The PDK used here is IHP SG13G2 with a modified .lib file: the timing, capacitance and power values were changed, while the .lef, .gds and wire RC files are unchanged. All results below are for the modified .lib, and differ from what the original PDK gives.

$ cat src/rtl/alu_sched_pkg.sv
`default_nettype none
`timescale 1ns/1ps
// ============================================================================
// Module   : alu_sched_pkg
// Purpose  : Shared definitions for the ALU request scheduler. Holds the
//            opcode encoding that the external ALU uses, helpers that
//            classify opcodes, and the scheduler FSM state type.
// Contents : c_op_* opcode constants, is_legal_op(), is_mul(), state_t
// Revision : 1.0 - initial release
// ============================================================================
package alu_sched_pkg;

    // Opcode encoding, matching the ALU. 12..15 are unused and illegal.
    localparam logic [3:0] c_op_add  = 4'd0;
    localparam logic [3:0] c_op_sub  = 4'd1;
    localparam logic [3:0] c_op_and  = 4'd2;
    localparam logic [3:0] c_op_or   = 4'd3;
    localparam logic [3:0] c_op_nand = 4'd4;
    localparam logic [3:0] c_op_mul  = 4'd5;
    localparam logic [3:0] c_op_ror  = 4'd6;
    localparam logic [3:0] c_op_sll  = 4'd7;
    localparam logic [3:0] c_op_min  = 4'd8;
    localparam logic [3:0] c_op_sne  = 4'd9;
    localparam logic [3:0] c_op_rol  = 4'd10;
    localparam logic [3:0] c_op_xnor = 4'd11;

    typedef enum logic [1:0] {
        IDLE = 2'd0,
        EXEC = 2'd1,
        RESP = 2'd2
    } state_t;

    function automatic logic is_legal_op(input logic [3:0] op);
        case (op)
            c_op_add, c_op_sub, c_op_and, c_op_or,
            c_op_nand, c_op_mul, c_op_ror, c_op_sll,
            c_op_min, c_op_sne, c_op_rol, c_op_xnor: return 1'b1;
            default:                                 return 1'b0;
        endcase
    endfunction

    function automatic logic is_mul(input logic [3:0] op);
        return (op == c_op_mul);
    endfunction

endpackage
`default_nettype wire

$ cat src/rtl/alu_req_sched_rr_arbiter.sv
`default_nettype none
`timescale 1ns/1ps
// ============================================================================
// Module   : rr_arbiter
// Purpose  : Combinational round-robin picker. Searches the request vector
//            starting one position after the pointer, wrapping at NUM_REQ,
//            and returns the first set bit.
// Ports    : req       [NUM_REQ]  request vector
//            ptr       [IDW]      index of the most recent grant
//            grant     [NUM_REQ]  one-hot grant (zero when nothing requested)
//            grant_idx [IDW]      index of the granted bit
//            found     [1]        at least one request present
// Revision : 1.0 - initial release
// ============================================================================
module rr_arbiter #(
    parameter int NUM_REQ = 4
) (
    input  logic [NUM_REQ-1:0]         req,
    input  logic [$clog2(NUM_REQ)-1:0] ptr,
    output logic [NUM_REQ-1:0]         grant,
    output logic [$clog2(NUM_REQ)-1:0] grant_idx,
    output logic                       found
);

    localparam int c_idw = $clog2(NUM_REQ);

    logic [c_idw-1:0] w_idx;
    int               w_sum;

    // Offsets 1..NUM_REQ from the pointer; the last offset is the pointer
    // itself, so a lone requester that was just served can win again.
    always_comb begin
        grant     = '0;
        grant_idx = '0;
        found     = 1'b0;
        w_sum     = 0;
        w_idx     = '0;
        for (int k = 1; k <= NUM_REQ; k++) begin
            w_sum = int'(ptr) + k;
            if (w_sum >= NUM_REQ) begin
                w_sum = w_sum - NUM_REQ;
            end
            w_idx = c_idw'(w_sum);
            if (!found && req[w_idx]) begin
                grant[w_idx] = 1'b1;
                grant_idx    = w_idx;
                found        = 1'b1;
            end
        end
    end

endmodule
`default_nettype wire

$ cat src/rtl/alu_req_sched.sv
`default_nettype none
`timescale 1ns/1ps
// ============================================================================
// Module   : alu_req_sched
// Purpose  : Time-shares one external combinational ALU among NUM_REQ
//            requesters. One request is granted at a time (round-robin),
//            its fields are held on the alu_* outputs for the op latency,
//            and the ALU result/flags are returned on a valid/ready
//            response port tagged with the requester index.
// Ports    : clk, rst_n (async, active low)
//            req_valid/req_ready, req_opcode/req_a/req_b/req_shift (packed)
//            alu_opcode/alu_input1/alu_input2/alu_shift -> ALU
//            alu_result/alu_carry/alu_zero/alu_ovf      <- ALU
//            rsp_valid/rsp_ready, rsp_id, rsp_result, rsp_flags{ovf,zero,carry},
//            rsp_err (illegal opcode)
// Config   : ALU_REQ_SCHED_STATS_EN adds stat_clr (in) and grant_cnt (out,
//            16 bits per requester, saturating accept counters).
// Revision : 1.0 - initial release
// ============================================================================
module alu_req_sched
    import alu_sched_pkg::*;
#(
    parameter int NUM_REQ     = 4,
    parameter int WIDTH       = 16,
    parameter int MUL_LATENCY = 2
) (
    input  logic                       clk,
    input  logic                       rst_n,
    input  logic [NUM_REQ-1:0]         req_valid,
    output logic [NUM_REQ-1:0]         req_ready,
    input  logic [4*NUM_REQ-1:0]       req_opcode,
    input  logic [WIDTH*NUM_REQ-1:0]   req_a,
    input  logic [WIDTH*NUM_REQ-1:0]   req_b,
    input  logic [5*NUM_REQ-1:0]       req_shift,
    output logic [3:0]                 alu_opcode,
    output logic [WIDTH-1:0]           alu_input1,
    output logic [WIDTH-1:0]           alu_input2,
    output logic [4:0]                 alu_shift,
    input  logic [WIDTH-1:0]           alu_result,
    input  logic                       alu_carry,
    input  logic                       alu_zero,
    input  logic                       alu_ovf,
    output logic                       rsp_valid,
    input  logic                       rsp_ready,
    output logic [$clog2(NUM_REQ)-1:0] rsp_id,
    output logic [WIDTH-1:0]           rsp_result,
    output logic [2:0]                 rsp_flags,
    output logic                       rsp_err
`ifdef ALU_REQ_SCHED_STATS_EN
    ,
    input  logic                       stat_clr,
    output logic [16*NUM_REQ-1:0]      grant_cnt
`endif
);

    localparam int c_idw  = $clog2(NUM_REQ);
    localparam int c_cntw = (MUL_LATENCY > 1) ? $clog2(MUL_LATENCY) : 1;
    localparam logic [c_cntw-1:0] c_mul_cnt = c_cntw'(MUL_LATENCY - 1);

    state_t              r_state;
    logic [c_idw-1:0]    r_ptr;
    logic [c_cntw-1:0]   r_cnt;
    logic [3:0]          r_op;
    logic [WIDTH-1:0]    r_a;
    logic [WIDTH-1:0]    r_b;
    logic [4:0]          r_sh;

    logic [NUM_REQ-1:0]  w_grant;
    logic [c_idw-1:0]    w_gidx;
    logic                w_found;
    logic [3:0]          w_op;
    logic [WIDTH-1:0]    w_a;
    logic [WIDTH-1:0]    w_b;
    logic [4:0]          w_sh;

    rr_arbiter #(
        .NUM_REQ   (NUM_REQ)
    ) u_arb (
        .req       (req_valid),
        .ptr       (r_ptr),
        .grant     (w_grant),
        .grant_idx (w_gidx),
        .found     (w_found)
    );

    // Fields of the requester that would be granted this cycle.
    assign w_op = req_opcode[int'(w_gidx) * 4 +: 4];
    assign w_a  = req_a[int'(w_gidx) * WIDTH +: WIDTH];
    assign w_b  = req_b[int'(w_gidx) * WIDTH +: WIDTH];
    assign w_sh = req_shift[int'(w_gidx) * 5 +: 5];

    // The accept strobe is combinational so the grant and the operand latch
    // happen in the same cycle. It is masked while rst_n is low so that no
    // requester sees an accept for an op the held-in-reset registers drop.
    assign req_ready = (rst_n && (r_state == IDLE)) ? w_grant : '0;

    // The ALU is driven only from registers; they change only on a grant.
    assign alu_opcode = r_op;
    assign alu_input1 = r_a;
    assign alu_input2 = r_b;
    assign alu_shift  = r_sh;

    always_ff @(posedge clk or negedge rst_n) begin
        if (!rst_n) begin
            r_state    <= IDLE;
            r_ptr      <= c_idw'(NUM_REQ - 1);
            r_cnt      <= '0;
            r_op       <= '0;
            r_a        <= '0;
            r_b        <= '0;
            r_sh       <= '0;
            rsp_valid  <= 1'b0;
            rsp_id     <= '0;
            rsp_result <= '0;
            rsp_flags  <= '0;
            rsp_err    <= 1'b0;
        end else begin
            case (r_state)
                IDLE: begin
                    if (w_found) begin
                        r_ptr  <= w_gidx;
                        rsp_id <= w_gidx;
                        r_op   <= w_op;
                        r_a    <= w_a;
                        r_b    <= w_b;
                        r_sh   <= w_sh;
                        if (is_legal_op(w_op)) begin
                            r_state <= EXEC;
                            r_cnt   <= is_mul(w_op) ? c_mul_cnt : '0;
                        end else begin
                            // Illegal ops bypass the ALU and answer at once.
                            r_state    <= RESP;
                            rsp_valid  <= 1'b1;
                            rsp_err    <= 1'b1;
                            rsp_result <= '0;
                            rsp_flags  <= '0;
                        end
                    end
                end
                EXEC: begin
                    if (r_cnt != '0) begin
                        r_cnt <= r_cnt - 1'b1;
                    end else begin
                        r_state    <= RESP;
                        rsp_valid  <= 1'b1;
                        rsp_err    <= 1'b0;
                        rsp_result <= alu_result;
                        rsp_flags  <= {alu_ovf, alu_zero, alu_carry};
                    end
                end
                RESP: begin
                    // Returning to IDLE costs one cycle before the next grant.
                    if (rsp_ready) begin
                        rsp_valid <= 1'b0;
                        r_state   <= IDLE;
                    end
                end
                default: begin
                    r_state   <= IDLE;
                    rsp_valid <= 1'b0;
                end
            endcase
        end
    end

`ifdef ALU_REQ_SCHED_STATS_EN
    for (genvar gi = 0; gi < NUM_REQ; gi++) begin : g_stats
        logic [15:0] r_grant_cnt;

        // Clear has priority over a same-cycle accept; counting stops at max.
        always_ff @(posedge clk or negedge rst_n) begin
            if (!rst_n) begin
                r_grant_cnt <= '0;
            end else if (stat_clr) begin
                r_grant_cnt <= '0;
            end else if (req_ready[gi] && (r_grant_cnt != 16'hFFFF)) begin
                r_grant_cnt <= r_grant_cnt + 16'd1;
            end
        end

        assign grant_cnt[gi*16 +: 16] = r_grant_cnt;
    end
`endif

endmodule
`default_nettype wire

$ cat config.mk
export PLATFORM = ihp-sg13g2
export DESIGN_NAME = alu_req_sched
export DESIGN_NICKNAME = d
export VERILOG_FILES = /design/src/rtl/alu_sched_pkg.sv /design/src/rtl/alu_req_sched_rr_arbiter.sv /design/src/rtl/alu_req_sched.sv
export SDC_FILE = /design/constraint.sdc
export NUM_CORES = 1
export LEC_CHECK = 0
export BUFFER_PORTS_ARGS = -buffer_cell sg13g2_buf_2
export CAP_MARGIN = 15
export CORE_AREA = 24 24 151 154
export DETAILED_ROUTE_END_ITERATION = 7
export DIE_AREA = 0 0 175 178
export GPL_ROUTABILITY_DRIVEN = 0
export LIB_FILES = /design/modified/sg13g2_stdcell_typ_1p20V_25C.lib
export PLACE_DENSITY_LB_ADDON = 0.15
export SLEW_MARGIN = 10
export SYNTH_ARGS = -nofsm -noshare
export SYNTH_HDL_FRONTEND = slang
export SYNTH_SLANG_ARGS = --single-unit
$ cat constraint.sdc
create_clock -name clk -period 2.6 [get_ports clk]
set_input_delay 0.52 -clock clk [delete_from_list [all_inputs] [get_ports clk]]
set_output_delay 0.52 -clock clk [all_outputs]
set_load 0.005 [all_outputs]
$ cat ihp-sg13g2_excerpts/config.mk
# Some lines of ihp-sg13g2/config.mk
# The design's config.mk overrides what is set with ?=.
export DONT_USE_CELLS += \
sg13g2_lgcp_1 \
sg13g2_sighold \
sg13g2_slgcp_1 \
sg13g2_dfrbp_2
export IO_PLACER_V ?= Metal2
export IO_PLACER_H ?= Metal3
export CORE_MARGIN ?= 17.5
export PLACE_DENSITY ?= 0.65
export MIN_ROUTING_LAYER    ?= Metal2
export MAX_ROUTING_LAYER    ?= Metal5
$ cat ihp-sg13g2_excerpts/tech.lef
# Some lines of ihp-sg13g2/lef/sg13g2_tech.lef
LAYER Metal2
  TYPE ROUTING ;
  DIRECTION VERTICAL ;
  PITCH 0.48 ;
  WIDTH 0.20 ;
END Metal2
LAYER Metal3
  TYPE ROUTING ;
  DIRECTION HORIZONTAL ;
  PITCH 0.42 ;
  WIDTH 0.20 ;
END Metal3
LAYER Metal4
  TYPE ROUTING ;
  DIRECTION VERTICAL ;
  PITCH 0.48 ;
  WIDTH 0.20 ;
END Metal4
LAYER Metal5
  TYPE ROUTING ;
  DIRECTION HORIZONTAL ;
  PITCH 0.42 ;
  WIDTH 0.20 ;
END Metal5
# Some lines of ihp-sg13g2/lef/sg13g2_stdcell.lef
SITE CoreSite
  CLASS CORE ;
  SIZE 0.48 BY 3.78 ;
END CoreSite
$ cat ihp-sg13g2_excerpts/setRC.tcl
# Some lines of ihp-sg13g2/setRC.tcl
# Resistance in kohm and capacitance in pF, per um of wire. Final timing uses extracted values instead.
set_layer_rc -layer Metal2 -resistance 2.53519E-03 -capacitance 1.69121E-04
set_layer_rc -layer Metal3 -resistance 1.54329E-03 -capacitance 1.82832E-04
set_layer_rc -layer Metal4 -resistance 6.31424E-04 -capacitance 1.66454E-04
set_layer_rc -layer Metal5 -resistance 6.84051E-04 -capacitance 8.57431E-05
set_wire_rc -signal -resistance 2.07259E-03 -capacitance 1.73072E-04
set_wire_rc -clock -resistance 2.48603E-03 -capacitance 1.44812E-04
$ cat ihp-sg13g2_excerpts/modified/cells.lib
/* modified .lib (not the original values) */
/* Excerpt of the modified library that the flow read. Cells: for some kinds of gate, the type with
   the most total area after synthesis. Some cells of the worst setup path after synthesis are
   included. Delay tables are given for some arcs of that path, cut to the rows and columns near its
   slews and loads. Of an arc's conditions, only those that set its delay on the path are kept.
   Further tables are examples, with their first few index points only. Everything else is left out.
   */
/* /design/modified/sg13g2_stdcell_typ_1p20V_25C.lib (modified) */
library (sg13g2_stdcell_typ_1p20V_25C) {
  delay_model : table_lookup;
  capacitive_load_unit (1,pf);
  leakage_power_unit : "1pW";
  time_unit : "1ns";
  voltage_unit : "1V";
  nom_voltage : 1.2;
  power_lut_template (POWER_7x7ds1) {
    variable_1 : input_transition_time;
    variable_2 : total_output_net_capacitance;
  }
  lu_table_template (TIMING_DELAY_7x7ds1) {
    variable_1 : input_net_transition;
    variable_2 : total_output_net_capacitance;
  }
  power_lut_template (passive_POWER_7x1ds1) {
    variable_1 : input_transition_time;
  }
  cell (sg13g2_a21oi_1) {
    area : 9.072;
    cell_leakage_power : 234.678;
    pin (Y) {
      direction : "output";
      function : "!((A1*A2)+B1)";
      max_capacitance : 0.3;
    }
    pin (A1) {
      direction : "input";
      capacitance : 0.00319476;
    }
    pin (A2) {
      direction : "input";
      capacitance : 0.00323246;
    }
    pin (B1) {
      direction : "input";
      capacitance : 0.00305099;
    }
  }
  cell (sg13g2_a221oi_1) {
    area : 14.5152;
    pin (Y) {
      direction : "output";
      function : "!((A1*A2)+(B1*B2)+C1)";
      max_capacitance : 0.3;
      timing () {
        related_pin : "A1";
        timing_sense : negative_unate;
        timing_type : combinational;
        when : "(A2 * B1 * !B2 * !C1)";
        cell_rise (TIMING_DELAY_7x7ds1) {
          index_1 ("0.0186, 0.0966");
          index_2 ("0.001, 0.0234, 0.039");
          values ( \
            "0.14737, 0.424143, 0.613991", \
            "0.186489, 0.466164, 0.656484" \
          );
        }
      }
    }
    pin (A1) {
      direction : "input";
      capacitance : 0.00314454;
    }
    pin (A2) {
      direction : "input";
      capacitance : 0.00318262;
    }
    pin (B1) {
      direction : "input";
      capacitance : 0.0031;
    }
    pin (B2) {
      direction : "input";
      capacitance : 0.00320183;
    }
    pin (C1) {
      direction : "input";
      capacitance : 0.00302725;
    }
  }
  cell (sg13g2_and4_1) {
    area : 14.5152;
    cell_leakage_power : 205.077;
    pin (X) {
      direction : "output";
      function : "(A*B*C*D)";
      max_capacitance : 0.3;
      timing () {
        related_pin : "A";
        timing_sense : positive_unate;
        timing_type : combinational;
        cell_rise (TIMING_DELAY_7x7ds1) {
          index_1 ("0.0186, 0.0966, 0.174");
          index_2 ("0.001, 0.0234, 0.039");
          values ( \
            "0.193431, 0.334305, 0.411771", \
            "0.244562, 0.386602, 0.46393", \
            "0.286322, 0.429921, 0.507764" \
          );
        }
      }
    }
    pin (A) {
      direction : "input";
      capacitance : 0.00265414;
    }
    pin (B) {
      direction : "input";
      capacitance : 0.00279528;
    }
    pin (C) {
      direction : "input";
      capacitance : 0.00279013;
    }
    pin (D) {
      direction : "input";
      capacitance : 0.00279905;
    }
  }
  cell (sg13g2_buf_1) {
    area : 7.2576;
    cell_leakage_power : 156.65;
    pin (X) {
      direction : "output";
      function : "A";
      max_capacitance : 0.3;
    }
    pin (A) {
      direction : "input";
      capacitance : 0.00185598;
    }
  }
  cell (sg13g2_buf_2) {
    area : 9.072;
    pin (X) {
      direction : "output";
      function : "A";
      max_capacitance : 0.6;
      timing () {
        related_pin : "A";
        timing_sense : positive_unate;
        timing_type : combinational;
        cell_rise (TIMING_DELAY_7x7ds1) {
          index_1 ("0.0186, 0.0966");
          index_2 ("0.001, 0.0468, 0.078");
          values ( \
            "0.0560683, 0.126202, 0.169967", \
            "0.0935084, 0.164723, 0.20844" \
          );
        }
      }
    }
    pin (A) {
      direction : "input";
      capacitance : 0.00214779;
    }
  }
  cell (sg13g2_buf_4) {
    area : 14.5152;
    pin (X) {
      direction : "output";
      function : "A";
      max_capacitance : 1.2;
      timing () {
        related_pin : "A";
        timing_sense : positive_unate;
        timing_type : combinational;
        cell_fall (TIMING_DELAY_7x7ds1) {
          index_1 ("0.0186, 0.0966");
          index_2 ("0.001, 0.0936, 0.156");
          values ( \
            "0.0624446, 0.126646, 0.162059", \
            "0.0998451, 0.165055, 0.200625" \
          );
        }
      }
    }
    pin (A) {
      direction : "input";
      capacitance : 0.00303576;
    }
  }
  cell (sg13g2_dfrbpq_1) {
    area : 48.9888;
    cell_leakage_power : 1041.45;
    pin (Q) {
      direction : "output";
      function : "IQ";
      max_capacitance : 0.3;
      timing () {
        related_pin : "CLK";
        timing_sense : non_unate;
        timing_type : rising_edge;
        cell_rise (TIMING_DELAY_7x7ds1) {
          index_1 ("0.0186, 0.0966");
          index_2 ("0.001, 0.0234, 0.039");
          values ( \
            "0.192264, 0.272514, 0.325793", \
            "0.238476, 0.319433, 0.372855" \
          );
        }
      }
    }
    pin (CLK) {
      direction : "input";
      capacitance : 0.00290816;
      internal_power () {
        rise_power (passive_POWER_7x1ds1) {
          index_1 ("0.0186, 0.0966, 0.174");
          values ( \
            "0.00817463, 0.00788877, 0.00790831" \
          );
        }
      }
    }
    pin (D) {
      direction : "input";
      capacitance : 0.0014906;
    }
    pin (RESET_B) {
      direction : "input";
      capacitance : 0.00534099;
    }
    ff (IQ,IQN) {
      clear : "RESET_B'";
      clocked_on : "CLK";
      next_state : "D";
    }
  }
  cell (sg13g2_inv_1) {
    area : 5.4432;
    cell_leakage_power : 98.915;
    pin (Y) {
      direction : "output";
      function : "!(A)";
      max_capacitance : 0.3;
      timing () {
        related_pin : "A";
        timing_sense : negative_unate;
        timing_type : combinational;
        cell_rise (TIMING_DELAY_7x7ds1) {
          index_1 ("0.0186, 0.0966, 0.174");
          index_2 ("0.001, 0.0234");
          values ( \
            "0.0359882, 0.14857", \
            "0.0697084, 0.222913", \
            "0.0865538, 0.281803" \
          );
        }
      }
    }
    pin (A) {
      direction : "input";
      capacitance : 0.00321154;
    }
  }
  cell (sg13g2_mux2_1) {
    area : 18.144;
    pin (X) {
      direction : "output";
      function : "(!S*A0)+(S*A1)";
      max_capacitance : 0.3;
      timing () {
        related_pin : "A1";
        timing_sense : positive_unate;
        timing_type : combinational;
        cell_fall (TIMING_DELAY_7x7ds1) {
          index_1 ("0.0186, 0.0966, 0.174");
          index_2 ("0.001, 0.0234");
          values ( \
            "0.157129, 0.278264", \
            "0.208454, 0.331188", \
            "0.247372, 0.373549" \
          );
        }
      }
    }
    pin (A0) {
      direction : "input";
      capacitance : 0.00241908;
    }
    pin (A1) {
      direction : "input";
      capacitance : 0.00250961;
    }
    pin (S) {
      direction : "input";
      capacitance : 0.00439377;
    }
  }
  cell (sg13g2_mux4_1) {
    area : 38.1024;
    cell_leakage_power : 581.219;
    pin (X) {
      direction : "output";
      function : "(A0*(!S0*!S1))+(A1*(S0*!S1))+(A2*(!S0*S1))+(A3*(S0*S1))";
      max_capacitance : 0.3;
      internal_power () {
        related_pin : "S1";
        rise_power (POWER_7x7ds1) {
          index_1 ("0.0186, 0.0966, 0.174");
          index_2 ("0.001, 0.0234, 0.039");
          values ( \
            "0.00706465, 0.00734889, 0.0073923", \
            "0.00734338, 0.00768766, 0.00771027", \
            "0.00760173, 0.00786212, 0.00793052" \
          );
        }
      }
    }
    pin (A0) {
      direction : "input";
      capacitance : 0.00242069;
    }
    pin (A1) {
      direction : "input";
      capacitance : 0.00240097;
    }
    pin (A2) {
      direction : "input";
      capacitance : 0.00241951;
    }
    pin (A3) {
      direction : "input";
      capacitance : 0.00247324;
    }
    pin (S0) {
      direction : "input";
      capacitance : 0.00717644;
    }
    pin (S1) {
      direction : "input";
      capacitance : 0.0043657;
    }
  }
  cell (sg13g2_nand2_1) {
    area : 7.2576;
    cell_leakage_power : 108.057;
    pin (Y) {
      direction : "output";
      function : "!(A*B)";
      max_capacitance : 0.3;
      timing () {
        related_pin : "A";
        timing_sense : negative_unate;
        timing_type : combinational;
        cell_rise (TIMING_DELAY_7x7ds1) {
          index_1 ("0.0186, 0.0966");
          index_2 ("0.001, 0.0234");
          values ( \
            "0.0295334, 0.112918", \
            "0.0568173, 0.168367" \
          );
        }
      }
      internal_power () {
        related_pin : "B";
        rise_power (POWER_7x7ds1) {
          index_1 ("0.0186, 0.0966, 0.174");
          index_2 ("0.001, 0.0234");
          values ( \
            "0.00141943, 0.00152679", \
            "0.00130842, 0.00142773", \
            "0.00139308, 0.00138286" \
          );
        }
      }
    }
    pin (A) {
      direction : "input";
      capacitance : 0.00236646;
    }
    pin (B) {
      direction : "input";
      capacitance : 0.00244206;
    }
  }
  cell (sg13g2_nor2_1) {
    area : 7.2576;
    cell_leakage_power : 162.53;
    pin (Y) {
      direction : "output";
      function : "!(A+B)";
      max_capacitance : 0.3;
      timing () {
        related_pin : "A";
        timing_sense : negative_unate;
        timing_type : combinational;
        cell_rise (TIMING_DELAY_7x7ds1) {
          index_1 ("0.0186, 0.0966");
          index_2 ("0.001, 0.0234, 0.039");
          values ( \
            "0.0419479, 0.172917, 0.262696", \
            "0.0656106, 0.20404, 0.294121" \
          );
        }
      }
    }
    pin (A) {
      direction : "input";
      capacitance : 0.00249336;
    }
    pin (B) {
      direction : "input";
      capacitance : 0.00239363;
    }
  }
  cell (sg13g2_o21ai_1) {
    area : 9.072;
    cell_leakage_power : 244.415;
    pin (Y) {
      direction : "output";
      function : "!((A1+A2)*B1)";
      max_capacitance : 0.3;
      timing () {
        related_pin : "A1";
        timing_sense : negative_unate;
        timing_type : combinational;
        cell_rise (TIMING_DELAY_7x7ds1) {
          index_1 ("0.0186, 0.0966");
          index_2 ("0.001, 0.0234, 0.039");
          values ( \
            "0.0955833, 0.319787, 0.473307", \
            "0.136348, 0.366126, 0.520051" \
          );
        }
      }
    }
    pin (A1) {
      direction : "input";
      capacitance : 0.00397843;
    }
    pin (A2) {
      direction : "input";
      capacitance : 0.00394191;
    }
    pin (B1) {
      direction : "input";
      capacitance : 0.00378736;
    }
  }
  cell (sg13g2_or2_1) {
    area : 9.072;
    cell_leakage_power : 184.981;
    pin (X) {
      direction : "output";
      function : "(A+B)";
      max_capacitance : 0.3;
      timing () {
        related_pin : "A";
        timing_sense : positive_unate;
        timing_type : combinational;
        cell_fall (TIMING_DELAY_7x7ds1) {
          index_1 ("0.0186, 0.0966, 0.174");
          index_2 ("0.001, 0.0234");
          values ( \
            "0.111274, 0.188851", \
            "0.146506, 0.22507", \
            "0.171114, 0.251698" \
          );
        }
      }
    }
    pin (A) {
      direction : "input";
      capacitance : 0.002765;
    }
    pin (B) {
      direction : "input";
      capacitance : 0.00257277;
    }
  }
}
Results with the modified .lib:
==> Use of the excerpt's cells after synthesis <==
{ "synth_cells_by_type": {"columns": ["cell_type", "n", "area_um2"], "rows": [
  ["dfrbpq_1", 69, 3380.2],
  ["mux4_1", 43, 1638.4],
  ["mux2_1", 42, 762.0],
  ["nand2_1", 53, 384.7],
  ["o21ai_1", 26, 235.9],
  ["buf_1", 17, 123.4],
  ["buf_4", 7, 101.6],
  ["a21oi_1", 9, 81.6],
  ["nor2_1", 9, 65.3],
  ["inv_1", 8, 43.5],
  ["a221oi_1", 2, 29.0],
  ["and4_1", 2, 29.0],
  ["buf_2", 2, 18.1],
  ["or2_1", 2, 18.1],
  ["types not in the excerpt (11)", 26, 321.1],
  ["all cells", 317, 7232.2]
]} }

==> Worst setup path after synthesis, arc by arc <==
Ideal clock, no wire load.
{ "synth_launch": {"kind": "input -> register", "port_arrival_ns": 0.5200} }
{ "synth_path_arcs": {"columns": ["cell_type", "arc", "edge_in_out", "in_slew_ns", "fanout", "load_cap_pF", "cell_delay_ns", "out_arrival_ns"], "rows": [
  ["buf_4", "A to X", "fall to fall", 0.0000, 6, 0.0158, 0.0638, 0.5838],
  ["or2_1", "A to X", "fall to fall", 0.0266, 2, 0.0056, 0.1307, 0.7144],
  ["a221oi_1", "A1 to Y", "fall to rise", 0.0426, 1, 0.0071, 0.2355, 0.9500],
  ["buf_8", "A to X", "rise to rise", 0.2192, 9, 0.0544, 0.1508, 1.1008],
  ["buf_2", "A to X", "rise to rise", 0.0482, 10, 0.0741, 0.1792, 1.2799],
  ["mux4_1", "S0 to X", "rise to fall", 0.1594, 1, 0.0025, 0.4216, 1.7015],
  ["mux2_1", "A1 to X", "fall to fall", 0.0622, 1, 0.0015, 0.1886, 1.8900]
]} }
{ "synth_path_end": {"arrival_time_ns": 1.8900, "required_ns": 2.4411, "slack_ns": 0.5510} }

Results with the modified .lib:
==> impl_metrics.tcl <==
set metrics [dict create \
    tap-cell-count 0 \
    cap_violations 0 \
    die_w_um 175 \
    worstPathRequired_ns 2.75 \
    grt_usage_pct 8.95 \
    via_per_inst 5.60 \
    drive_gt1_share_pct 47.3 \
    dp.cells 596 \
    synthMuxAreaShare_pct 33.2 \
    period_share_pct 85.1 \
    port_buffers 257 \
    ir_drop_uv 6250 \
    hpwl_um 18200 \
    postCtsSetupBuffers 0 \
    clk_latency_ns 0.31 \
    clk_pin_slew_ns 0.03 \
    utilization_pct 64.3 \
    synthCells 317 \
    power.leakage_uw 0.670 \
    min_period_ns 2.21 \
    first_global_vias 3909 \
    syn_avg_cell_area_um2 22.8 \
    ios 258 \
    report.final.slew_viol_count 0 \
    worstSetupEndpointType "flop" \
    final_cells 624 \
    grt_max_degree 17 \
    first_iter_violations 106 \
    routed_wl_um 21400 \
    initial_core_util_pct 45.8 \
    critical_path_class "flop to flop" \
    area_delta_synth_final_pct 40.5 \
    cts_tree "built" \
    status "complete, but fails checks" \
    diodes 0 \
    synth_cell_types 25 \
    cts_buffers 17 \
    post_synth_xor_area_fraction_pct 0 \
    power_density_nw_per_um2 442 \
    core_area_um2 15800 \
    critPathMaxFanout 8 \
    grt_overflow 0 \
    routed-via-count 3494 \
    metal3WireLength_um 9110 \
    cts_resized 0 \
    synth_compound_area_share_pct 5.34 \
    antenna_found_initial 0 \
    synthSimpleGateAreaFrac_pct 9.38 \
    nets 805 \
    synth_seq_cells 69 \
    drv_fanout 1 \
    dieHeight_um 178 \
    hold_viol_final 0 \
    violations "max-fanout violations" \
    wl_metal2_um 12100 \
    worstMarginPinSlew_ns 0.312 \
    wl_per_cell_um 34.3 \
    synth-warning-count 1 \
    grt_pass1_wl_um 30000 \
    fin_tns_setup_ns 0 \
    synth_comb_area_leader "multiplexers" \
    cts.htree.levels 4 \
    clockRootBuffer "buf_4" \
    finClkSkew_ns 0.00342 \
    die_area_um2 31200 \
    fillers 805 \
    power_uw 4490 \
    netlist_area_um2 7230 \
    ys_seq_area_share_pct 46.7 \
    cts_buffer_depth 2 \
    firstDrtPassIters 4 \
    grt_setup_unrepaired "no" \
    hp-class "flop to flop" \
    relSlewSlack_pct 87.6 \
    fmaxAchievable_ghz 0.452 \
    postRouteAntennaNets 0 \
    synth_nets 507 \
    core.rowCount 33 \
    cts-hold-fix-buffers 0 \
    route.detailed.drc 0 \
    start_kind "flop" \
    route.metal4.wl_um 158 \
    worst_ep_arrival_time_ns 2.36 \
    clkSinkCount 69 \
    finalSetupViolations 0 \
]
[cells in the mapped netlist]
cell / instances / area share [%]
or2_1: 2 / 0.25
nand3_1: 2 / 0.25
buf_4: 7 / 1.4
buf_1: 17 / 1.7
mux2_1: 42 / 11
dfrbpq_1: 69 / 47
mux4_1: 43 / 23
a21oi_2: 1 / 0.20
buf_16: 1 / 0.63
nor2_1: 9 / 0.90
a221oi_1: 2 / 0.40
inv_1: 8 / 0.60
a21oi_1: 9 / 1.1
nand3b_1: 1 / 0.18
nor2b_1: 6 / 0.75
o21ai_1: 26 / 3.3
a21o_1: 2 / 0.35
buf_2: 2 / 0.25
nand4_1: 3 / 0.45
nand2_1: 53 / 5.3
inv_2: 1 / 0.10
buf_8: 2 / 0.65
and4_1: 2 / 0.40
nand2b_1: 4 / 0.50
and2_1: 3 / 0.38
[critical path: stages, from the launching register on]
cell	delay (ns)
dfrbpq_1	0.23
buf_1	0.16
a21oi_2	0.12
a221oi_1	0.25
buf_2	0.20
mux4_1	0.47
nor2_1	0.24
buf_1	0.23
o21ai_1	0.14
[state kept, by name, summed over array words and instances, names as in the netlist]
signal,count
alu_input2,16
alu_opcode,4
rsp_err,1
r_ptr,2
rsp_flags,3
r_state,2
rsp_valid,1
rsp_id,2
r_cnt,1
alu_input1,16
rsp_result,16
alu_shift,5
[final cells by class]
| cell class | instances | area [um2] | share of cell area (%) |
|---|---|---|---|
| repair buffers | 308 | 2720 | 26.7 |
| inverters | 9 | 50.8 | 0.500 |
| clock buffers | 28 | 552 | 5.43 |
| multi-input cells | 210 | 3470 | 34.1 |
| flip-flops and latches | 69 | 3380 | 33.3 |
[layout by cell type, fill, tap and decap left out, types with 2 or more instances in the layout]
master / netlist / layout
nand3_1: 2 / 2
mux4_1: 43 / 43
mux2_1: 42 / 42
nand4_1: 3 / 3
nor2_1: 9 / 9
and2_1: 3 / 3
nor2b_1: 6 / 6
a21o_1: 2 / 2
nand2b_1: 4 / 4
or2_1: 2 / 2
o21ai_1: 26 / 26
buf_8: 2 / 16
nand2_1: 53 / 53
dfrbpq_1: 69 / 69
a221oi_1: 2 / 2
inv_1: 8 / 8
and4_1: 2 / 2
buf_2: 2 / 265
a21oi_1: 9 / 9
buf_1: 17 / 43
buf_4: 7 / 12
[per-layer routing]
metal | share of wire (%) | GRT usage [%] | up-vias
Metal1 | - | - | 1871
Metal2 | 57 | 23.2 | 1597
Metal3 | 43 | 13.7 | 26
Metal4 | 0.74 | 0.0869 | 0
Metal5 | 0 | 0 | -
[report_power, final]
part	internal (uW)	switching (uW)	total, uW
Clock	416	297	714
Sequential	1610	155	1760
Combinational	1170	847	2010
Total	3190	1300	4490
[worst paths after layout]
check | to | startpoint | cells past startpoint | slack (ns)
max in group asynchronous | rsp_flags[1]$_DFFE_PN0P_ | rst_n | 4 | 1.38
min in group asynchronous | alu_shift[4]$_DFFE_PN0P_ | rst_n | 1 | 0.48
hold reg to reg | rsp_id[0]$_DFFE_PN0P_ | rsp_id[0]$_DFFE_PN0P_ | 2 | 0.37
hold / removal | rsp_id[0]$_DFFE_PN0P_ | rsp_id[0]$_DFFE_PN0P_ | 2 | 0.37
setup reg to reg | rsp_result[11]$_DFFE_PN0P_ | r_ptr[0]$_DFFE_PN1P_ | 8 | 0.39
setup / recovery | rsp_result[11]$_DFFE_PN0P_ | r_ptr[0]$_DFFE_PN1P_ | 8 | 0.39
[cell families (layout without fill, tap and decap cells)]
group | after synthesis | in the layout
buf+inv | 38 | 345
simple gates | 85 | 85
flops | 69 | 69
compound gates | 40 | 40
mux | 85 | 85
[through the flow]
step	area (um2)	hold WS (ns)	setup WS [ns]
CTS	10200	0.369	0.371
global route	10200	0.386	0.184
floorplan	7230	0.352	0.551
detailed placement	9610	0.358	0.148
finish	10200	0.373	0.386
global placement	9610	0.354	0.221
No activity file was read; power rests on OpenSTA's default activity.
